Note: the PDK is modified. The flow below ran on IHP SG13G2 with a modified .lib file, in which the cells' delays, pin capacitances and power were randomly rescaled. The results are therefore not those of the original IHP SG13G2. The other PDK files (.lef, .gds, wire RC) are unchanged.

$ cat config.mk
export PLATFORM = ihp-sg13g2
export DESIGN_NAME = elevator_ctrl
export DESIGN_NICKNAME = d
export VERILOG_FILES = /design/src/rtl/elevator_pkg.sv /design/src/rtl/elevator_ctrl_request_scan.sv /design/src/rtl/elevator_ctrl.sv
export SDC_FILE = /design/constraint.sdc
export NUM_CORES = 1
export LEC_CHECK = 0
export ABC_AREA = 1
export CORE_MARGIN = 20
export CORE_UTILIZATION = 56
export DETAILED_ROUTE_END_ITERATION = 16
export DONT_BUFFER_PORTS = 1
export LIB_FILES = /design/modified/sg13g2_stdcell_typ_1p20V_25C.lib
export PLACE_DENSITY_LB_ADDON = 0.08
export SYNTH_ARGS = -nofsm -noshare
export SYNTH_HDL_FRONTEND = slang
export SYNTH_SLANG_ARGS = --single-unit
$ cat constraint.sdc
create_clock -name clk -period 1.4 [get_ports clk]
set_input_delay 0 -clock clk [delete_from_list [all_inputs] [get_ports clk]]
set_output_delay 0 -clock clk [all_outputs]
set_load 0.005 [all_outputs]
$ cat src/rtl/elevator_pkg.sv
// elevator_pkg: shared FSM state encoding, direction constants and default floor count.
package elevator_pkg;
   typedef enum logic [1:0] {IDLE, MOVE, ARRIVE, DOOR_OPEN} state_t;
   localparam logic DIR_UP = 1'b1;
   localparam logic DIR_DOWN = 1'b0;
   localparam int DEF_BUTTONS_WIDTH = 8;
endpackage

$ cat src/rtl/elevator_ctrl_request_scan.sv
// request_scan: classifies pending requests relative to the car floor.
//   req   : combined request vector, one bit per floor
//   floor : current car floor
//   above/below/here : any request strictly above, strictly below, or at floor
module request_scan
   import elevator_pkg::*;
#(
   parameter int W = DEF_BUTTONS_WIDTH,
   localparam int FW = $clog2(W)
) (
   input  logic [W-1:0]  req,
   input  logic [FW-1:0] floor,
   output logic          above,
   output logic          below,
   output logic          here
);
   always_comb begin
      above = 1'b0;
      below = 1'b0;
      for (int i = 0; i < W; i++) begin
         above = above | (req[i] & (i > int'(floor)));
         below = below | (req[i] & (i < int'(floor)));
      end
      here = req[floor];
   end
endmodule

$ cat src/rtl/elevator_ctrl.sv
// elevator_ctrl: SCAN car-motion and door controller returning clear pulses for served requests.
//   clk, reset                : clock, async active-high reset
//   active_*_levels           : latched cabin / hall-up / hall-down requests
//   inactivate_*_levels       : one-cycle one-hot clear pulses, issued on door opening
//   floor, dir_up, moving, door_open : registered car status
module elevator_ctrl
   import elevator_pkg::*;
#(
   parameter int BUTTONS_WIDTH = DEF_BUTTONS_WIDTH,
   parameter int FLOOR_TICKS = 4,
   parameter int DOOR_TICKS = 6,
   localparam int FW = $clog2(BUTTONS_WIDTH)
) (
   input  logic                     clk,
   input  logic                     reset,
   input  logic [BUTTONS_WIDTH-1:0] active_in_levels,
   input  logic [BUTTONS_WIDTH-1:0] active_out_up_levels,
   input  logic [BUTTONS_WIDTH-1:0] active_out_down_levels,
   output logic [BUTTONS_WIDTH-1:0] inactivate_in_levels,
   output logic [BUTTONS_WIDTH-1:0] inactivate_out_up_levels,
   output logic [BUTTONS_WIDTH-1:0] inactivate_out_down_levels,
   output logic [FW-1:0]            floor,
   output logic                     dir_up,
   output logic                     moving,
   output logic                     door_open
);
   localparam int MT = FLOOR_TICKS > DOOR_TICKS ? FLOOR_TICKS : DOOR_TICKS;
   localparam int CW = $clog2(MT + 1);
   state_t state;
   logic [CW-1:0] cnt;
   logic [BUTTONS_WIDTH-1:0] req, hot;
   logic above, below, here, ahead, stop, d_eff, clr_both;
   request_scan #(.W(BUTTONS_WIDTH)) u_scan (
      .req(req), .floor(floor), .above(above), .below(below), .here(here)
   );
   always_comb begin
      req = active_in_levels | active_out_up_levels | active_out_down_levels;
      hot = BUTTONS_WIDTH'(1) << floor;
      ahead = dir_up ? above : below;
      stop = active_in_levels[floor] | (dir_up & active_out_up_levels[floor]) |
             (!dir_up & active_out_down_levels[floor]) | (!ahead & here);
      d_eff = ahead ? dir_up : !dir_up;
      // end of run with nothing left in the new direction: both hall calls here are satisfied
      clr_both = !ahead & !(d_eff ? above : below);
   end
   always_ff @(posedge clk or posedge reset) begin
      if (reset) begin
         state <= IDLE;
         floor <= '0;
         dir_up <= DIR_UP;
         moving <= 1'b0;
         door_open <= 1'b0;
         cnt <= '0;
         inactivate_in_levels <= '0;
         inactivate_out_up_levels <= '0;
         inactivate_out_down_levels <= '0;
      end else begin
         inactivate_in_levels <= '0;
         inactivate_out_up_levels <= '0;
         inactivate_out_down_levels <= '0;
         case (state)
            IDLE:
               if (here) begin
                  state <= DOOR_OPEN;
                  door_open <= 1'b1;
                  cnt <= '0;
                  inactivate_in_levels <= hot;
                  inactivate_out_up_levels <= hot;
                  inactivate_out_down_levels <= hot;
               end else if (above | below) begin
                  state <= MOVE;
                  moving <= 1'b1;
                  dir_up <= above ? DIR_UP : DIR_DOWN;
                  cnt <= '0;
               end
            MOVE:
               if (cnt == CW'(FLOOR_TICKS - 1)) begin
                  state <= ARRIVE;
                  moving <= 1'b0;
                  cnt <= '0;
                  floor <= dir_up ? floor + FW'(1) : floor - FW'(1);
               end else begin
                  cnt <= cnt + CW'(1);
               end
            ARRIVE:
               if (stop) begin
                  state <= DOOR_OPEN;
                  door_open <= 1'b1;
                  dir_up <= d_eff;
                  inactivate_in_levels <= hot;
                  inactivate_out_up_levels <= (d_eff | clr_both) ? hot : '0;
                  inactivate_out_down_levels <= (!d_eff | clr_both) ? hot : '0;
               end else if (ahead) begin
                  state <= MOVE;
                  moving <= 1'b1;
               end else begin
                  state <= IDLE;
               end
            DOOR_OPEN:
               if (cnt == CW'(DOOR_TICKS - 1)) begin
                  state <= IDLE;
                  door_open <= 1'b0;
                  cnt <= '0;
               end else begin
                  cnt <= cnt + CW'(1);
               end
            default: state <= IDLE;
         endcase
      end
   end
endmodule

$ cat ihp-sg13g2_excerpts/config.mk
# Some lines of ihp-sg13g2/config.mk
# The design's config.mk overrides what is set with ?=.
export DONT_USE_CELLS += \
sg13g2_lgcp_1 \
sg13g2_sighold \
sg13g2_slgcp_1 \
sg13g2_dfrbp_2
export IO_PLACER_V ?= Metal2
export IO_PLACER_H ?= Metal3
export MIN_ROUTING_LAYER    ?= Metal2
export MAX_ROUTING_LAYER    ?= Metal5
$ cat ihp-sg13g2_excerpts/tech.lef
# Some lines of ihp-sg13g2/lef/sg13g2_tech.lef
LAYER Metal1
  TYPE ROUTING ;
  DIRECTION HORIZONTAL ;
  PITCH 0.42 ;
  WIDTH 0.16 ;
END Metal1
LAYER Metal2
  TYPE ROUTING ;
  DIRECTION VERTICAL ;
  PITCH 0.48 ;
  WIDTH 0.20 ;
END Metal2
LAYER Metal3
  TYPE ROUTING ;
  DIRECTION HORIZONTAL ;
  PITCH 0.42 ;
  WIDTH 0.20 ;
END Metal3
LAYER Metal4
  TYPE ROUTING ;
  DIRECTION VERTICAL ;
  PITCH 0.48 ;
  WIDTH 0.20 ;
END Metal4
LAYER Metal5
  TYPE ROUTING ;
  DIRECTION HORIZONTAL ;
  PITCH 0.42 ;
  WIDTH 0.20 ;
END Metal5
# Some lines of ihp-sg13g2/lef/sg13g2_stdcell.lef
SITE CoreSite
  CLASS CORE ;
  SIZE 0.48 BY 3.78 ;
END CoreSite
$ cat ihp-sg13g2_excerpts/setRC.tcl
# Some lines of ihp-sg13g2/setRC.tcl
# Resistance in kohm and capacitance in pF, per um of wire. Final timing uses extracted values instead.
set_layer_rc -layer Metal2 -resistance 2.53519E-03 -capacitance 1.69121E-04
set_layer_rc -layer Metal3 -resistance 1.54329E-03 -capacitance 1.82832E-04
set_layer_rc -layer Metal4 -resistance 6.31424E-04 -capacitance 1.66454E-04
set_layer_rc -layer Metal5 -resistance 6.84051E-04 -capacitance 8.57431E-05
set_wire_rc -signal -resistance 2.07259E-03 -capacitance 1.73072E-04
set_wire_rc -clock -resistance 2.48603E-03 -capacitance 1.44812E-04
$ cat ihp-sg13g2_excerpts/modified/cells.lib
/* modified .lib: these are not the original PDK's values */
/* An excerpt, not the whole library; the values are the modified ones that the flow read. Cells:
   for some kinds of gate, the type with the most total area after synthesis (run 1). Some cells of
   the worst setup path after synthesis (run 1) are included. Some of that path's arcs have their
   delay table, with only the index points near the path's slews and loads. The other tables are
   samples, cut to their first index points. Everything else is left out. */
/* /design/modified/sg13g2_stdcell_typ_1p20V_25C.lib (modified) */
library (sg13g2_stdcell_typ_1p20V_25C) {
  delay_model : table_lookup;
  capacitive_load_unit (1,pf);
  leakage_power_unit : "1pW";
  time_unit : "1ns";
  voltage_unit : "1V";
  nom_voltage : 1.2;
  power_lut_template (POWER_7x7ds1) {
    variable_1 : input_transition_time;
    variable_2 : total_output_net_capacitance;
  }
  lu_table_template (TIMING_DELAY_7x7ds1) {
    variable_1 : input_net_transition;
    variable_2 : total_output_net_capacitance;
  }
  power_lut_template (passive_POWER_7x1ds1) {
    variable_1 : input_transition_time;
  }
  cell (sg13g2_a21oi_1) {
    area : 9.072;
    cell_leakage_power : 113.332;
    pin (Y) {
      direction : "output";
      function : "!((A1*A2)+B1)";
      timing () {
        related_pin : "A1";
        timing_sense : negative_unate;
        timing_type : combinational;
        cell_rise (TIMING_DELAY_7x7ds1) {
          index_1 ("0.0186, 0.0966, 0.174");
          index_2 ("0.001, 0.0234, 0.039");
          values ( \
            "0.0605142, 0.230527, 0.346669", \
            "0.0937157, 0.272399, 0.389089", \
            "0.11189, 0.307603, 0.425777" \
          );
        }
      }
    }
    pin (A1) {
      direction : "input";
      capacitance : 0.00226044;
      rise_capacitance : 0.00223944;
      fall_capacitance : 0.00228144;
    }
    pin (A2) {
      direction : "input";
      capacitance : 0.00228712;
      rise_capacitance : 0.00232187;
      fall_capacitance : 0.00225237;
    }
    pin (B1) {
      direction : "input";
      capacitance : 0.00215872;
      rise_capacitance : 0.0022116;
      fall_capacitance : 0.00210584;
    }
  }
  cell (sg13g2_and3_1) {
    area : 12.7008;
    cell_leakage_power : 174.528;
    pin (X) {
      direction : "output";
      function : "(A*B*C)";
      timing () {
        related_pin : "A";
        timing_sense : positive_unate;
        timing_type : combinational;
        cell_rise (TIMING_DELAY_7x7ds1) {
          index_1 ("0.0186, 0.0966");
          index_2 ("0.001, 0.0234, 0.039");
          values ( \
            "0.12676, 0.233366, 0.295354", \
            "0.171597, 0.278923, 0.341317" \
          );
        }
      }
    }
    pin (A) {
      direction : "input";
      capacitance : 0.00271322;
      rise_capacitance : 0.0027056;
      fall_capacitance : 0.00272083;
    }
    pin (B) {
      direction : "input";
      capacitance : 0.00269042;
      rise_capacitance : 0.00273549;
      fall_capacitance : 0.00264535;
    }
    pin (C) {
      direction : "input";
      capacitance : 0.00269905;
      rise_capacitance : 0.00275697;
      fall_capacitance : 0.00264113;
    }
  }
  cell (sg13g2_buf_4) {
    area : 14.5152;
    pin (X) {
      direction : "output";
      function : "A";
      timing () {
        related_pin : "A";
        timing_sense : positive_unate;
        timing_type : combinational;
        cell_fall (TIMING_DELAY_7x7ds1) {
          index_1 ("0.0186, 0.0966, 0.174");
          index_2 ("0.001, 0.0936");
          values ( \
            "0.0761824, 0.154508", \
            "0.121811, 0.201367", \
            "0.15192, 0.234022" \
          );
        }
      }
    }
    pin (A) {
      direction : "input";
      capacitance : 0.00359109;
      rise_capacitance : 0.00374342;
      fall_capacitance : 0.00343876;
    }
  }
  cell (sg13g2_buf_8) {
    area : 23.5872;
    cell_leakage_power : 1440.8;
    pin (X) {
      direction : "output";
      function : "A";
    }
    pin (A) {
      direction : "input";
      capacitance : 0.00830881;
      rise_capacitance : 0.00844758;
      fall_capacitance : 0.00817004;
    }
  }
  cell (sg13g2_dfrbpq_1) {
    area : 48.9888;
    cell_leakage_power : 740.248;
    pin (Q) {
      direction : "output";
      function : "IQ";
      timing () {
        related_pin : "CLK";
        timing_sense : non_unate;
        timing_type : rising_edge;
        cell_rise (TIMING_DELAY_7x7ds1) {
          index_1 ("0.0186, 0.0966");
          index_2 ("0.001, 0.0234");
          values ( \
            "0.157875, 0.223772", \
            "0.195822, 0.262299" \
          );
        }
      }
    }
    pin (CLK) {
      direction : "input";
      capacitance : 0.00252041;
      rise_capacitance : 0.00270211;
      fall_capacitance : 0.00230842;
      internal_power () {
        rise_power (passive_POWER_7x1ds1) {
          index_1 ("0.0186, 0.0966, 0.174");
          values ( \
            "0.0157969, 0.0152445, 0.0152823" \
          );
        }
      }
    }
    pin (D) {
      direction : "input";
      capacitance : 0.00129185;
      rise_capacitance : 0.00128267;
      fall_capacitance : 0.00130105;
    }
    pin (RESET_B) {
      direction : "input";
      capacitance : 0.00462886;
      rise_capacitance : 0.0046379;
      fall_capacitance : 0.00462133;
    }
    ff (IQ,IQN) {
      clear : "RESET_B'";
      clocked_on : "CLK";
      next_state : "D";
    }
  }
  cell (sg13g2_inv_1) {
    area : 5.4432;
    cell_leakage_power : 131.047;
    pin (Y) {
      direction : "output";
      function : "!(A)";
    }
    pin (A) {
      direction : "input";
      capacitance : 0.00289612;
      rise_capacitance : 0.00294839;
      fall_capacitance : 0.00284387;
    }
  }
  cell (sg13g2_inv_2) {
    area : 7.2576;
    pin (Y) {
      direction : "output";
      function : "!(A)";
      timing () {
        related_pin : "A";
        timing_sense : negative_unate;
        timing_type : combinational;
        cell_fall (TIMING_DELAY_7x7ds1) {
          index_1 ("0.0186, 0.0966");
          index_2 ("0.001, 0.0468");
          values ( \
            "0.0159186, 0.0659335", \
            "0.0314807, 0.107869" \
          );
        }
      }
    }
    pin (A) {
      direction : "input";
      capacitance : 0.00573163;
      rise_capacitance : 0.00583416;
      fall_capacitance : 0.00562908;
    }
  }
  cell (sg13g2_nand2_1) {
    area : 7.2576;
    cell_leakage_power : 86.1203;
    pin (Y) {
      direction : "output";
      function : "!(A*B)";
      internal_power () {
        related_pin : "B";
        rise_power (POWER_7x7ds1) {
          index_1 ("0.0186, 0.0966, 0.174");
          index_2 ("0.001, 0.0234, 0.039");
          values ( \
            "0.00278132, 0.00299168, 0.00295649", \
            "0.0025638, 0.00279759, 0.002805", \
            "0.00272968, 0.00270966, 0.00276257" \
          );
        }
      }
    }
    pin (A) {
      direction : "input";
      capacitance : 0.00216445;
      rise_capacitance : 0.00219573;
      fall_capacitance : 0.00213317;
    }
    pin (B) {
      direction : "input";
      capacitance : 0.00223359;
      rise_capacitance : 0.00232202;
      fall_capacitance : 0.00214515;
    }
  }
  cell (sg13g2_nand2_2) {
    area : 10.8864;
    pin (Y) {
      direction : "output";
      function : "!(A*B)";
      timing () {
        related_pin : "A";
        timing_sense : negative_unate;
        timing_type : combinational;
        cell_rise (TIMING_DELAY_7x7ds1) {
          index_1 ("0.0186, 0.0966");
          index_2 ("0.001, 0.0468");
          values ( \
            "0.0235115, 0.0996971", \
            "0.0448177, 0.148755" \
          );
        }
      }
    }
    pin (A) {
      direction : "input";
      capacitance : 0.00419372;
      rise_capacitance : 0.00426317;
      fall_capacitance : 0.00412427;
    }
    pin (B) {
      direction : "input";
      capacitance : 0.00428485;
      rise_capacitance : 0.00446423;
      fall_capacitance : 0.00410546;
    }
  }
  cell (sg13g2_nand3_1) {
    area : 9.072;
    pin (Y) {
      direction : "output";
      function : "!(A*B*C)";
      timing () {
        related_pin : "A";
        timing_sense : negative_unate;
        timing_type : combinational;
        cell_rise (TIMING_DELAY_7x7ds1) {
          index_1 ("0.0186, 0.0966");
          index_2 ("0.001, 0.0234");
          values ( \
            "0.0294614, 0.102795", \
            "0.0566883, 0.152223" \
          );
        }
        cell_fall (TIMING_DELAY_7x7ds1) {
          index_1 ("0.0186, 0.0966, 0.174");
          index_2 ("0.001, 0.0234, 0.039");
          values ( \
            "0.050519, 0.207279, 0.314302", \
            "0.0798337, 0.249643, 0.357275", \
            "0.0984782, 0.290178, 0.39994" \
          );
        }
      }
    }
    pin (A) {
      direction : "input";
      capacitance : 0.00215983;
      rise_capacitance : 0.0021868;
      fall_capacitance : 0.00213285;
    }
    pin (B) {
      direction : "input";
      capacitance : 0.00225712;
      rise_capacitance : 0.00233618;
      fall_capacitance : 0.00217805;
    }
    pin (C) {
      direction : "input";
      capacitance : 0.00223438;
      rise_capacitance : 0.00232519;
      fall_capacitance : 0.00214357;
    }
  }
  cell (sg13g2_nor2_1) {
    area : 7.2576;
    cell_leakage_power : 98.679;
    pin (Y) {
      direction : "output";
      function : "!(A+B)";
      internal_power () {
        related_pin : "B";
        rise_power (POWER_7x7ds1) {
          index_1 ("0.0186, 0.0966, 0.174");
          index_2 ("0.001, 0.0234");
          values ( \
            "0.00347819, 0.00412875", \
            "0.0033483, 0.00373434", \
            "0.00358824, 0.0036999" \
          );
        }
      }
    }
    pin (A) {
      direction : "input";
      capacitance : 0.00334475;
      rise_capacitance : 0.0033134;
      fall_capacitance : 0.0033761;
    }
    pin (B) {
      direction : "input";
      capacitance : 0.00321097;
      rise_capacitance : 0.00329205;
      fall_capacitance : 0.00312987;
    }
  }
  cell (sg13g2_nor2_2) {
    area : 10.8864;
    pin (Y) {
      direction : "output";
      function : "!(A+B)";
      timing () {
        related_pin : "B";
        timing_sense : negative_unate;
        timing_type : combinational;
        cell_rise (TIMING_DELAY_7x7ds1) {
          index_1 ("0.0186, 0.0966, 0.174");
          index_2 ("0.001, 0.0234, 0.039");
          values ( \
            "0.0310609, 0.0993172, 0.144975", \
            "0.0515849, 0.133242, 0.179925", \
            "0.062146, 0.161613, 0.212425" \
          );
        }
      }
    }
    pin (A) {
      direction : "input";
      capacitance : 0.00638365;
      rise_capacitance : 0.00633336;
      fall_capacitance : 0.00643394;
    }
    pin (B) {
      direction : "input";
      capacitance : 0.00616475;
      rise_capacitance : 0.00632623;
      fall_capacitance : 0.00600326;
    }
  }
  cell (sg13g2_o21ai_1) {
    area : 9.072;
    cell_leakage_power : 149.435;
    pin (Y) {
      direction : "output";
      function : "!((A1+A2)*B1)";
      timing () {
        related_pin : "A1";
        timing_sense : negative_unate;
        timing_type : combinational;
        cell_rise (TIMING_DELAY_7x7ds1) {
          index_1 ("0.0186, 0.0966, 0.174");
          index_2 ("0.001, 0.0234, 0.039");
          values ( \
            "0.070852, 0.237045, 0.350843", \
            "0.101069, 0.271394, 0.385492", \
            "0.120717, 0.300791, 0.415307" \
          );
        }
      }
    }
    pin (A1) {
      direction : "input";
      capacitance : 0.00316926;
      rise_capacitance : 0.00325633;
      fall_capacitance : 0.00308218;
    }
    pin (A2) {
      direction : "input";
      capacitance : 0.00314016;
      rise_capacitance : 0.00331589;
      fall_capacitance : 0.00296444;
    }
    pin (B1) {
      direction : "input";
      capacitance : 0.00301705;
      rise_capacitance : 0.00310164;
      fall_capacitance : 0.00293246;
    }
  }
  cell (sg13g2_xnor2_1) {
    area : 14.5152;
    cell_leakage_power : 274.621;
    pin (Y) {
      direction : "output";
      function : "!(A^B)";
      timing () {
        related_pin : "A";
        timing_sense : non_unate;
        timing_type : combinational;
        cell_rise (TIMING_DELAY_7x7ds1) {
          index_1 ("0.0186, 0.0966, 0.174");
          index_2 ("0.001, 0.0234");
          values ( \
            "0.0500444, 0.171502", \
            "0.0753828, 0.201096", \
            "0.0911234, 0.226658" \
          );
        }
      }
    }
    pin (A) {
      direction : "input";
      capacitance : 0.00410391;
      rise_capacitance : 0.00412814;
      fall_capacitance : 0.00407968;
    }
    pin (B) {
      direction : "input";
      capacitance : 0.00371447;
      rise_capacitance : 0.00373002;
      fall_capacitance : 0.00369892;
    }
  }
}
Results with the modified .lib:
==> After elaboration in Yosys (flattened, before gate mapping) <==
Cells that the tools add are included.
{ "word_totals": {"wordCells": 143, "mem_bits_rw": 0, "input_bits": 26, "latchBits": 0, "output_inout_bits": 30, "rom_bits": 0, "reg_bits": 35, "memories": 0} }
{ "classes": {"muxes": 48, "add_sub_neg": 3, "div": 0, "bitwise": 38, "order_cmp": 15, "reduce_logical": 15, "n_shift": 1, "n_eq_ne": 14, "mul": 0} }
{ "op_table": {"columns": ["op", "count"], "rows": [
  ["$mux 8", 6],
  ["$pmux 8 s2", 3],
  ["$mux 1", 20],
  ["$and 1x1->1", 18],
  ["$or 1x1->1", 18],
  ["$ne 2x2->1 const B", 8],
  ["$or 8x8->8", 2],
  ["$mux 3", 5],
  ["$bmux 1 s3", 4],
  ["$gt 3x3->1 const A", 4],
  ["$mux 2", 5],
  ["$lt 3x3->1 const A", 3],
  ["$pmux 3 s3", 1],
  ["$reduce_bool 3->1", 3],
  ["$pmux 2 s4", 1],
  ["$reduce_and 4->1", 2],
  ["$shl 1x3->8 const A", 1],
  ["$add 3x1->3 const B", 2],
  ["$gt 2x3->1 const A", 2],
  ["$lt 1x3->1 const A", 2],
  ["$lt 2x3->1 const A", 2],
  ["$pmux 1 s3", 2],
  ["$reduce_and 6->1", 1],
  ["$eq 2x2->1 const B", 2],
  ["13 further kinds", 17]
]} }

==> Logic depth before layout (Yosys ltp) <==
Gate-level depths: netlist (run 1).
{ "logic_depth": {"ltp_word": 18, "ltp_mapped": 18, "mapped_depth_nobuf": 17} }

==> Hierarchy <==
From an unflattened synthesis (run 1), not the netlist that was laid out.
{ "hier_totals": {"cells_unflattened": 332, "area_unflattened_um2": 4062.4} }
{ "modules_own_cells": {"columns": ["module", "n_inst", "seq_area_each_um2", "cells_each", "area_each_um2"], "rows": [
  ["elevator_ctrl", 1, 1714.6, 267, 3579.8],
  ["request_scan", 1, 0.0, 65, 482.6]
]} }

==> Least setup slack after synthesis (run 1) <==
No wires, ideal clock.
{ "synth_path": {"kind": "register to register", "from": "register floor[0]", "to": "register inactivate_out_down_levels[5]", "t_arrival_ns": 1.360, "n_path_buf": 3, "t_required_ns": 1.269, "path_slack_ns": -0.091, "setup_time_ns": 0.131, "stages_incl_launch_ff": 16, "synth_period_minus_slack_ns": 1.491, "path_cell_list": "dfrbpq_1 > buf_8 > nand2_2 > nor2_2 > inv_2 > nand2_1 > nand2_2 > nor2_2 > nand2_2 > nand2_2 > nand3_1 > nand3_1 > nand3_1 > buf_4 > buf_8 > nor3_1"} }
{ "synth_between": {"elab_chain_len": 17, "word_cells_on_any_way": 67, "cone_classes": "order compare (14); shift (1); mux (15); bitwise (34); reduce/logical (3)"} }
{ "synth_lines": {"columns": ["item", "line_no", "rtl"], "rows": [
  ["from (decl)", "elevator_ctrl.sv:22", "output logic [FW-1:0] floor,"],
  ["from (signal assigned)", "elevator_ctrl.sv:81", "floor <= dir_up ? floor + FW'(1) : floor - FW'(1);"],
  ["$lt 1x3->1, or another cell as far along", "elevator_ctrl_request_scan.sv:22", "below = below | (req[i] & (i < int'(floor)));"],
  ["$and 1x1->1, on equally long branches", "elevator_ctrl_request_scan.sv:22, elevator_ctrl_request_scan.sv:21", null],
  ["$or 1x1->1, on equally long branches (6 in series)", "elevator_ctrl_request_scan.sv:22, elevator_ctrl_request_scan.sv:21", null],
  ["$mux 1", "elevator_ctrl.sv:39", "ahead = dir_up ? above : below;"],
  ["$mux 1", "elevator_ctrl.sv:42", "d_eff = ahead ? dir_up : !dir_up;"],
  ["$mux 1", "elevator_ctrl.sv:44", "clr_both = !ahead & !(d_eff ? above : below);"],
  ["$logic_not 1->1", "elevator_ctrl.sv:44", null],
  ["$and 1x1->1", "elevator_ctrl.sv:44", null],
  ["$or 1x1->1", "elevator_ctrl.sv:92", "inactivate_out_down_levels <= (!d_eff | clr_both) ? hot : '0;"],
  ["$mux 8", "elevator_ctrl.sv:92", null],
  ["$mux 8", "elevator_ctrl.sv:86", "if (stop) begin"],
  ["$pmux 8 s2 (*)", "elevator_ctrl.sv:61", "case (state)"],
  ["to (signal assigned)", "elevator_ctrl.sv:69", "inactivate_out_down_levels <= hot;"],
  ["to (signal assigned)", "elevator_ctrl.sv:92", null],
  ["to (decl)", "elevator_ctrl.sv:21", "output logic [BUTTONS_WIDTH-1:0] inactivate_out_down_levels,"]
]} }
Every way passes the cells marked *; elsewhere a longest branch is shown, timed or not. The select of a mux whose other input is x is not followed.
A chain may end at the register's enable or synchronous reset.

==> Worst setup path in the final report (run 1) <==
{ "layout_path": {"from": "register floor[0]", "to": "register inactivate_in_levels[4]"} }
{ "layout_between": {"elab_chain_len": 14, "word_cells_on_any_way": 60, "cone_classes": "order compare (14); shift (1); mux (12); bitwise (32); reduce/logical (1)"} }
{ "layout_lines": {"columns": ["item", "line_no", "rtl"], "rows": [
  ["$lt 1x3->1, or another cell as far along", "elevator_ctrl_request_scan.sv:22", null],
  ["$and 1x1->1, on equally long branches", "elevator_ctrl_request_scan.sv:22, elevator_ctrl_request_scan.sv:21", null],
  ["$or 1x1->1, on equally long branches (6 in series)", "elevator_ctrl_request_scan.sv:22, elevator_ctrl_request_scan.sv:21", null],
  ["$mux 1", "elevator_ctrl.sv:39", null],
  ["$logic_not 1->1", "elevator_ctrl.sv:41", "(!dir_up & active_out_down_levels[floor]) | (!ahead & here);"],
  ["$and 1x1->1", "elevator_ctrl.sv:41", null],
  ["$or 1x1->1", "elevator_ctrl.sv:41", null],
  ["$mux 8", "elevator_ctrl.sv:86", null],
  ["$pmux 8 s2 (*)", "elevator_ctrl.sv:61", null],
  ["to (signal assigned)", "elevator_ctrl.sv:67", "inactivate_in_levels <= hot;"],
  ["to (signal assigned)", "elevator_ctrl.sv:90", "inactivate_in_levels <= hot;"],
  ["to (decl)", "elevator_ctrl.sv:19", "output logic [BUTTONS_WIDTH-1:0] inactivate_in_levels,"]
]} }
Marks and branches as above.

==> Cells and area after synthesis (run 1), for the excerpt's cell types <==
{ "synth_cell_usage": {"columns": ["cell", "count", "area_um2"], "rows": [
  ["dfrbpq_1", 33, 1616.6],
  ["nand2_1", 65, 471.7],
  ["nor2_1", 50, 362.9],
  ["nand3_1", 17, 154.2],
  ["inv_1", 28, 152.4],
  ["o21ai_1", 13, 117.9],
  ["nand2_2", 10, 108.9],
  ["nor2_2", 5, 54.4],
  ["buf_8", 2, 47.2],
  ["a21oi_1", 5, 45.4],
  ["inv_2", 4, 29.0],
  ["and3_1", 2, 25.4],
  ["buf_4", 1, 14.5],
  ["xnor2_1", 1, 14.5],
  ["types not in the excerpt (7)", 45, 408.2],
  ["total", 281, 3623.4]
]} }

==> Slew, load and delay along the worst setup path after synthesis (run 1) <==
No wires, ideal clock.
{ "synth_launch": {"kind": "register to register", "launch_clock_arrival_ns": 0.0000} }
{ "synth_arcs": {"columns": ["cell", "arc", "edge_in_out", "in_slew_ns", "output_load_pF", "cell_delay_ns"], "rows": [
  ["dfrbpq_1", "CLK->Q", "rise->rise", 0.0000, 0.0134, 0.1854],
  ["buf_8", "A->X", "rise->rise", 0.0656, 0.0318, 0.1108],
  ["nand2_2", "B->Y", "rise->fall", 0.0382, 0.0310, 0.1228],
  ["nor2_2", "B->Y", "fall->rise", 0.1337, 0.0114, 0.0986],
  ["inv_2", "A->Y", "rise->fall", 0.0830, 0.0089, 0.0411],
  ["nand2_1", "B->Y", "fall->rise", 0.0283, 0.0043, 0.0452],
  ["nand2_2", "A->Y", "rise->fall", 0.0374, 0.0060, 0.0510],
  ["nor2_2", "B->Y", "fall->rise", 0.0390, 0.0043, 0.0469],
  ["nand2_2", "A->Y", "rise->fall", 0.0404, 0.0122, 0.0685],
  ["nand2_2", "A->Y", "fall->rise", 0.0592, 0.0071, 0.0468],
  ["nand3_1", "A->Y", "rise->fall", 0.0425, 0.0044, 0.0840],
  ["nand3_1", "A->Y", "fall->rise", 0.0746, 0.0066, 0.0713],
  ["nand3_1", "A->Y", "rise->fall", 0.0610, 0.0034, 0.0843],
  ["buf_4", "A->X", "fall->fall", 0.0694, 0.0328, 0.1330],
  ["buf_8", "A->X", "fall->fall", 0.0498, 0.0302, 0.1077],
  ["nor3_1", "C->Y", "fall->rise", 0.0340, 0.0013, 0.0624]
]} }
{ "synth_capture": {"t_arrival_ns": 1.3597, "t_required_ns": 1.2686, "path_slack_ns": -0.0912} }

Results with the modified .lib:
==> impl_metrics.yaml, run 1 <==
outcome:
  status: "finished, violations left"
  failed_checks: "negative setup slack"
yosys:
  synthDistinctLibCells: 21
  synth-seq-cells: 33
  syn_avg_cell_area_um2: 12.89
  syn-cell-area_um2: 3623
  syn-num-nets: 307
  ys_seq_area_share_pct: 44.62
  yosys_warnings: 1
  postSynthCellCount: 281
global_routing:
  grt_max_degree: 9
  track_usage_pct: 7.586
  grt_pass1_vias: 1980
  grt_pass1_wl_mm: 12.09
  grt-ovfl-total: 0
  antenna_found_initial: 0
power_and_ir_drop:
  p_comb_share_pct: 44.7
  leakage_nw: 167.7
  clockPowerShare_pct: 13.3
  p_int_mw: 4.400
  p_sw_mw: 1.533
  p_per_area_nw_per_um2: 1324
  seq_power_share_pct: 42.0
  ir_drop_mv: 23.26
  switching_share_pct: 25.84
worst_setup_path:
  critical_path.endpoint_type: "flop"
  setup.worst_path.start_class: "flop"
  r2r-start: "floor[0]"
  critPathKind: "reg -> reg"
  rrSetupSlack_ns: -0.24
  cp.required_ns: 1.55
  reg2reg_depth: 14
  arrival_ns: 1.79
  r2r_end: "inactivate_in_levels[4]"
  cp_max_fo: 7
placed_design:
  dpl_cell_area_um2: 3995
  gp_congestion: 0.5299
  dpl.hpwl_mm: 5.867
  dp_cells: 332
  port_buffers: 0
sta:
  worst_slack_ns: -0.2396
  drv_fanout: 0
  fmax_mhz: 609.9
  hold_viol_final: 0
  slew_violations: 0
  setup_viol: 30
  relSlewSlack_pct: 89.22
  tightestPinTransition_ns: 0.2703
  rsz0062_at_grt: "true"
  skew_ns: 0.006620
  period_minus_slack_ns: 1.640
  finalCritPeriodShare_pct: 117.1
cells_and_area:
  area_delta_synth_final_pct: 23.64
  diodes: 0
  fillers: 305
  final_cell_mix: "66 x buf_1, 47 x nand2_1, 43 x nor2_1"
  layoutNonFillerInstCount: 366
  post-route-cell-area_um2: 4480
  nets: 387
  drive_above_1_share_pct: 22.95
  final_common_cell: "buf_1"
run:
  max-cap-violations: 0
die:
  ios: 56
  initial_utilization_pct: 59.79
  core_area_um2: 6060
  rows: 20
  taps: 0
  dieArea_um2: 14510
  die_h_um: 120.4
  die_x_um: 120.4
routing:
  viasPerCell: 5.352
  postRouteAntennaNets: 0
  wl_per_cell_um: 20.89
  drt_iter0_drc: 118
  drtPass1Iterations: 4
  via_count: 1959
  remaining_drc_errors: 0
  wl_mm: 7.647
clocking:
  htreeDepth: 3
  cts_sinks: 33
  clock_latency_ns: 0.27
  numCtsBuffers: 9
  cts_tree: "built"
  cts.path.max_buffers: 2
  path_clk_slew_ns: 0.05
  cts_root_buf: "buf_4"
worst_hold_path:
  holdCritStartpoint: "active_in_levels[0]"
  min_path_type: "in -> reg"
  min_to: "state[1]"
  worstHoldPathCells: 8
cells in the mapped netlist:
| library cell | n | area, um2 |
|---|---|---|
| a21oi_1 | 5 | 45.36 |
| and3_1 | 2 | 25.40 |
| buf_1 | 4 | 29.03 |
| buf_2 | 1 | 9.072 |
| buf_4 | 1 | 14.52 |
| buf_8 | 2 | 47.17 |
| dfrbpq_1 | 33 | 1617 |
| inv_1 | 28 | 152.4 |
| inv_2 | 4 | 29.03 |
| nand2_1 | 65 | 471.7 |
| nand2_2 | 10 | 108.9 |
| nand2b_1 | 7 | 63.50 |
| nand3_1 | 17 | 154.2 |
| nand3b_1 | 1 | 12.70 |
| nor2_1 | 50 | 362.9 |
| nor2_2 | 5 | 54.43 |
| nor2b_1 | 12 | 108.9 |
| nor2b_2 | 1 | 12.70 |
| nor3_1 | 19 | 172.4 |
| o21ai_1 | 13 | 117.9 |
| xnor2_1 | 1 | 14.52 |
metal layers:
| metal | vias up | track usage [%] | wire length, um |
|---|---|---|---|
| Metal1 | 1061 | - | - |
| Metal3 | 39 | 12.18 | 3388 |
| Metal2 | 859 | 19.01 | 4085 |
| Metal5 | - | 0 | 0 |
| Metal4 | 0 | 0 | 173 |
metrics by stage:
stage                     utilization [%]  setup slack, ns  power, mW  hold slack (ns)  setup TNS [ns]
after floorplan                         -         -0.07032      3.984           0.1567         -0.7917
after global placement              65.93          -0.1915      4.666           0.1652          -4.529
after detailed placement            65.93          -0.2433      4.685           0.1660          -5.802
final                               73.92          -0.2396      5.933           0.2774          -6.157
after CTS                           71.83          -0.1946      5.689           0.2463          -4.894
after global routing                73.92          -0.4220      6.270           0.2720          -11.33
worst max path at each step:
stage                     depth (start not counted)     start                             to
final                                            14  floor[0]        inactivate_in_levels[4]
after global routing                             15  floor[1]    inactivate_out_up_levels[1]
after CTS                                        12  floor[1]  inactivate_out_down_levels[6]
after detailed placement                         16  floor[1]                         moving
after global placement                           15  floor[0]                         moving
after floorplan                                  15  floor[0]  inactivate_out_down_levels[5]
flip-flops by register name (all words and copies together), names as in the netlist:
| register | count |
|---|---|
| inactivate_in_levels | 7 |
| state | 2 |
| inactivate_out_up_levels | 8 |
| moving | 1 |
| door_open | 1 |
| floor | 3 |
| inactivate_out_down_levels | 7 |
| cnt | 3 |
| dir_up | 1 |
power by group through the flow:
| stage | Combinational [mW] | Sequential (mW) | Clock [mW] |
|---|---|---|---|
| after global routing | 2.90 | 2.52 | 0.856 |
| final | 2.65 | 2.49 | 0.787 |
| after global placement | 2.16 | 2.51 | 0 |
| after detailed placement | 2.18 | 2.51 | 0 |
| after CTS | 2.40 | 2.49 | 0.806 |
| after floorplan | 1.52 | 2.46 | 0 |
critical path, stage by stage (launching register included):
cell	delay, ns
dfrbpq_2	0.25
nand2_2	0.17
nand2_2	0.08
inv_2	0.04
nand2_2	0.03
nand2_1	0.06
nor2b_1	0.08
nand2_2	0.08
nand2_2	0.04
nand3_1	0.12
nand3_1	0.09
nand3_1	0.15
buf_2	0.17
buf_1	0.10
nor2_1	0.04
cell families after synthesis:
kind of cell              after synthesis  synth area share (%)
DFF                                    33                 44.62
buffers and inverters                  40                 7.762
xor gates and xnor gates                1                0.4006
and+or+nand+nor                       189                 42.71
AOI/OAI and AO/OA                      18                 4.507
final cells by class:
type / instances / area [um2] / share of cell area [%]
inverters: 32 / 190.5 / 4.253
clock buffers: 16 / 194.1 / 4.334
repair buffers: 77 / 626.0 / 13.97
multi-input cells: 208 / 1847 / 41.23
flip-flops and latches: 33 / 1622 / 36.21
what timing repair did:
| item | 4_1_cts | 5_1_grt |
|---|---|---|
| endpoints found under the setup margin | 30 | 30 |
| resized for setup | 20 | 24 |
| pin swaps | 5 | 12 |
| hold buffers | 1 | 0 |
| endpoints found under the hold margin | 2 | 0 |
| setup buffers | 8 | 12 |
Power figures use the tool's default switching activity.
==> run 2: changes to the inputs <==
- CORE_UTILIZATION: 56 -> 57
- SYNTH_HIERARCHICAL: unset -> 1
Results with the modified .lib:
==> impl_metrics.yaml, run 2 <==
outcome:
  status: "finished, violations left"
  failed_checks: "negative setup slack"
cells_and_area:
  seqCellArea_um2: 1720
  diodes: 0
  drive_above_1_share_pct: 22.70
  fillers: 311
  top_regs: "inactivate_in_levels x8, inactivate_out_down_levels x8, inactivate_out_up_levels x8"
  final_core_util_pct: 75.07
  multi_input_area_um2: 2050
  final_common_cell: "buf_1"
  area_delta_synth_final_pct: 23.22
  nets: 444
  post-route-cell-area_um2: 5006
  final_cell_mix: "71 x buf_1, 57 x nand2_1, 53 x inv_1"
yosys:
  syn-num-nets: 358
  postSynthCellCount: 332
  synth_most_common_cell: "nand2_1"
  synth_ff_type: "dfrbpq_1"
  synthTopCellsByCount: "76 x nand2_1, 60 x inv_1, 60 x nor2_1"
  synthTopCellsByArea: "dfrbpq_1 42%, nand2_1 14%, nor2_1 11%"
  syn-cell-area_um2: 4062
  synth_top_cell_area_share_pct: 42.21
  synthDistinctLibCells: 23
  yosys.area.top_type: "dfrbpq_1"
  syn_avg_cell_area_um2: 12.24
  ys_seq_area_share_pct: 42.21
  yosys_warnings: 4
  synth-seq-cells: 35
worst_setup_path:
  crit_cells: 16
  crit_slowest_cell: "dfrbpq_2"
  max_stage_delay_ns: 0.22
  cp.required_ns: 1.55
  critical_path.endpoint_type: "flop"
  worstPathCellList: "buf_1 > inv_2 > nand2_2 > a21oi_2 > nor2_2 > nand2_2 > nand2_2 > and2_1 > nand2_2 > nor2b_1 > nand2_1 > nand2_2 > nand2_2 > buf_8 > nand2_2 > nor2b_2"
  reg2reg_depth: 16
  arrival_ns: 1.69
  setup.worst_path.start_class: "flop"
  crit_family: "simple AND/OR/NAND/NOR gates"
  cp_max_fo: 8
  crit_top_cell: "nand2_2"
  critPathKind: "reg -> reg"
  critPathBufInv: 3
global_routing:
  track_usage_pct: 7.754
  grt-ovfl-total: 0
  grt_pass1_vias: 2159
  antenna_found_initial: 0
  grt_max_degree: 9
  grt_pass1_wl_mm: 13.49
routing:
  metal4_length_um: 132
  wl_metal2_mm: 4.922
  viasPerCell: 5.083
  via_count: 2150
  drt_iter0_drc: 90
  remaining_drc_errors: 0
  wl_per_cell_um: 20.04
  wl_mm: 8.479
  postRouteAntennaNets: 0
  drtPass1Iterations: 4
  wl_metal3_mm: 3.424
die:
  die_h_um: 124.4
  dieArea_um2: 15480
  taps: 0
  rows: 21
  core_area_um2: 6668
  initial_utilization_pct: 60.93
  ios: 56
  die_x_um: 124.4
clocking:
  cts_tree: "built"
  cts_root_buf: "buf_4"
  numCtsBuffers: 9
  path_clk_slew_ns: 0.05
  cts.path.max_buffers: 2
  htreeDepth: 3
  cts_sinks: 35
  clock_latency_ns: 0.28
sta:
  slew_violations: 0
  drv_fanout: 0
  setup_viol: 32
  fmax_mhz: 646.7
  skew_ns: 0.01000
  finalCritPeriodShare_pct: 110.4
  period_minus_slack_ns: 1.546
  relSlewSlack_pct: 89.31
  tightestPinTransition_ns: 0.2680
  hold_viol_final: 0
  whs_ns: 0.2930
  worst_slack_ns: -0.1462
  rsz0062_at_grt: "true"
power_and_ir_drop:
  clockPowerShare_pct: 14.1
  leakage_nw: 187.7
  switching_share_pct: 24.01
  ir_drop_mv: 12.73
  p_comb_share_pct: 41.3
  p_per_area_nw_per_um2: 1095
  seq_power_share_pct: 44.6
  p_sw_mw: 1.316
  p_int_mw: 4.165
placed_design:
  dpl_cell_area_um2: 4540
  port_buffers: 0
  dpl.hpwl_mm: 6.726
  place_ws_ns: -0.1943
  gp_congestion: 0.4865
run:
  max-cap-violations: 0
worst_hold_path:
  worstHoldPathCells: 8
  min_path_type: "in -> reg"
==> run 2: cell count changes after synthesis, sizes merged, moves of 3 or more <==
cell    delta
xnor2      +3
inv       +31
buf        -3
o21ai      -7
nor2       +9
nor2b     +14
a21oi      +7
nor3      -10
nand2     +19
nand3     -11
nand2b     -6
==> run 2: worst register-to-register path: stages (launching register included) <==
cell,delay (ns)
dfrbpq_2,0.22
buf_1,0.11
inv_2,0.04
nand2_2,0.05
a21oi_2,0.10
nor2_2,0.07
nand2_2,0.07
nand2_2,0.04
and2_1,0.15
nand2_2,0.07
nor2b_1,0.08
nand2_1,0.04
nand2_2,0.06
nand2_2,0.06
buf_8,0.12
nand2_2,0.09
nor2b_2,0.07
==> run 2: cell type report <==
cell class                      count  area share [%]
Multi-Input combinational cell    229           40.96
Sequential cell                    35           34.36
Timing Repair Buffer               80           13.59
Inverter                           63           7.285
Clock buffer                       16           3.806
==> run 2: power by group through the flow <==
stage	Clock, mW	Combinational (mW)	Sequential [mW]
floorplan	0	1.26	2.46
global placement	0	1.85	2.48
detailed placement	0	1.86	2.48
CTS	0.786	2.19	2.45
global route	0.820	2.48	2.46
finish	0.773	2.26	2.44
==> run 2: final timing paths <==
| check | startpoint | to | slack, ns |
|---|---|---|---|
| hold reg to reg | moving | moving | 0.33 |
| setup / recovery | floor[2] | inactivate_out_down_levels[1] | -0.15 |
| min in group asynchronous | reset | inactivate_out_up_levels[6] | 0.42 |
| max in group asynchronous | reset | cnt[1] | 0.62 |
| setup reg to reg | floor[2] | inactivate_out_down_levels[1] | -0.15 |
| hold / removal | active_out_up_levels[2] | state[1] | 0.29 |
==> run 2: kinds of logic (layout without fill, tap and decap cells) <==
| logic type | after synthesis | after routing | synth area share, % |
|---|---|---|---|
| xor+xnor | 4 | 4 | 1.429 |
| simple gates | 206 | 206 | 41.40 |
| buf+inv | 68 | 159 | 10.67 |
| compound gates | 19 | 19 | 4.287 |
| flops | 35 | 35 | 42.21 |
==> run 2: through the flow <==
stage	std cells	TNS (ns)	total power [mW]
floorplan	332	0	3.725
global placement	394	-2.626	4.324
detailed placement	394	-3.459	4.341
CTS	423	-2.671	5.418
global route	423	-8.779	5.758
finish	423	-3.535	5.481
==> run 2: per-layer routing <==
| metal | track usage, % | part of all wire [%] | vias up |
|---|---|---|---|
| Metal5 | 0 | 0 | - |
| Metal2 | 20.89 | 58 | 927 |
| Metal3 | 11.31 | 40 | 32 |
| Metal1 | - | - | 1191 |
| Metal4 | 0.03010 | 1.6 | 0 |
==> run 2: what timing repair did <==
| item | 4_1_cts | 5_1_grt |
|---|---|---|
| setup buffers | 12 | 0 |
| setup endpoints to repair | 32 | 32 |
| hold buffers | 1 | 0 |
| hold endpoints to repair | 3 | 0 |
| pin swaps | 15 | 4 |
| gates resized for setup | 38 | 7 |
==> run 3: changes to the inputs <==
- CAP_MARGIN: unset -> 25
- PLACE_DENSITY: unset -> 0.78
- PLACE_DENSITY_LB_ADDON: 0.08 -> unset
Results with the modified .lib:
==> impl_metrics.yaml, run 3 (synthesis results as in run 2) <==
outcome:
  status: "finished, violations left"
  failed_checks: "negative setup slack"
worst_setup_path:
  critPathKind: "reg -> reg"
  cp.required_ns: 1.54
  crit_top_cell: "nand2_2"
  arrival_ns: 1.79
  setup.worst_path.start_class: "flop"
  max_stage_delay_ns: 0.23
  cp_max_fo: 8
  critical_path.endpoint_type: "flop"
  worstPathCellList: "buf_8 > o21ai_1 > nand2_1 > nor2b_1 > nand2_2 > nand2_2 > and2_1 > nand2_2 > nor2b_2 > nand2_2 > nand2_2 > nand2_2 > buf_8 > nand2_2 > nor2b_1"
  crit_slowest_cell: "dfrbpq_2"
routing:
  viasPerCell: 5.320
  drtPass1Iterations: 4
  postRouteAntennaNets: 0
  via_count: 2213
  drt_iter0_drc: 107
  wl_per_cell_um: 20.30
  remaining_drc_errors: 0
  wl_mm: 8.446
clocking:
  clock_latency_ns: 0.28
  htreeDepth: 3
  cts.path.max_buffers: 2
  numCtsBuffers: 9
  path_clk_slew_ns: 0.05
  cts_sinks: 35
  cts_tree: "built"
  cts_root_buf: "buf_4"
sta:
  period_minus_slack_ns: 1.650
  fmax_mhz: 606.2
  hold_viol_final: 0
  tns_ns: -6.394
  whs_ns: 0.2977
  setup_viol: 32
  tightestPinTransition_ns: 0.2307
  skew_ns: 0.009503
  finalCritPeriodShare_pct: 117.8
  drv_fanout: 0
  relSlewSlack_pct: 90.80
  slew_violations: 0
  worst_slack_ns: -0.2496
  rsz0062_at_grt: "true"
placed_design:
  dpl_cell_area_um2: 4456
  gp_congestion: 0.5724
  port_buffers: 0
  place_ws_ns: -0.2023
  dpl.hpwl_mm: 6.630
cells_and_area:
  post-route-cell-area_um2: 4937
  diodes: 0
  final_cell_mix: "63 x nand2_1, 61 x buf_1, 53 x inv_1"
  area_delta_synth_final_pct: 21.53
  fillers: 319
  seqCellArea_um2: 1720
  top_regs: "inactivate_in_levels x8, inactivate_out_down_levels x8, inactivate_out_up_levels x8"
  drive_above_1_share_pct: 21.88
  nets: 437
  multi_input_area_um2: 2019
  final_common_cell: "nand2_1"
worst_hold_path:
  min_path_type: "in -> reg"
power_and_ir_drop:
  clockPowerShare_pct: 14.3
  leakage_nw: 191.7
  seq_power_share_pct: 45.0
  p_per_area_nw_per_um2: 1100
  p_sw_mw: 1.285
  ir_drop_mv: 13.89
  p_int_mw: 4.146
  switching_share_pct: 23.66
  p_comb_share_pct: 40.7
global_routing:
  grt_pass1_vias: 2145
  track_usage_pct: 7.403
  grt-ovfl-total: 0
  grt_pass1_wl_mm: 12.79
  grt_max_degree: 9
  antenna_found_initial: 0
run:
  max-cap-violations: 0
die:
  rows: 21
  taps: 0
  dieArea_um2: 15480
  initial_utilization_pct: 60.93
  die_h_um: 124.4
  ios: 56
  core_area_um2: 6668
  die_x_um: 124.4
## run 3: changes by cell type in the layout (fill, tap and decap cells not counted)
cell     change
buf_8        -1
nand2_1      +6
a21oi_1      +3
a21oi_2      -3
nand2_2      -6
buf_4        +4
nor3_2       +1
buf_1       -10
nor3_1       -1
## run 3: worst max-delay path: cells and delay by family (launching register included)
kind	cells	cell delay [ns]
DFF	1	0.23
and+or+nand+nor	12	0.97
AOI/OAI and AO/OA	1	0.09
buffers and inverters	2	0.23
## run 3: layer usage
metal | share of wire (%) | vias up | routed length, um | GRT usage (%)
Metal2 | 50 | 958 | 4244 | 18.45
Metal3 | 44 | 80 | 3677 | 11.68
Metal5 | 0 | - | 0 | 0
Metal1 | - | 1175 | - | -
Metal4 | 6.2 | 0 | 524 | 0.3612
## run 3: power groups by stage
stage	sequential, mW	clock [mW]	combinational (mW)
floorplan	2.46	0	1.26
global placement	2.47	0	1.80
detailed placement	2.47	0	1.82
CTS	2.44	0.786	1.93
global route	2.46	0.825	2.42
finish	2.44	0.775	2.21
## run 3: worst paths after layout
check                      slack, ns  cells after the start                       endpoint                       from
max                            -0.25                     15  inactivate_out_down_levels[6]                   floor[2]
min                             0.30                     10                       state[1]  active_out_down_levels[0]
max reg2reg                    -0.25                     15  inactivate_out_down_levels[6]                   floor[2]
min reg2reg                     0.32                      2                      door_open                  door_open
max in group asynchronous       0.63                      3        inactivate_in_levels[0]                      reset
min in group asynchronous       0.44                      2                         moving                      reset
## run 3: area by class of cell
class / instances / share of cell area, %
Multi-Input combinational cell: 229 / 40.90
Sequential cell: 35 / 34.84
Timing Repair Buffer: 73 / 13.01
Inverter: 63 / 7.387
Clock buffer: 16 / 3.859
## run 3: stage by stage
step / util (%) / std cells / power [mW]
after global placement: 66.83 / 386 / 4.262
after detailed placement: 66.83 / 386 / 4.296
after global routing: 74.04 / 416 / 5.703
after CTS: 71.27 / 411 / 5.159
after floorplan: - / 332 / 3.725
final: 74.04 / 416 / 5.430
## run 3: repair_timing
item                                    CTS  global route
gates resized for setup                  11            29
pin swaps                                 4            13
hold endpoints to repair                  2             0
hold buffers                              1             0
setup buffers                            10             8
endpoints found under the setup margin   31            32
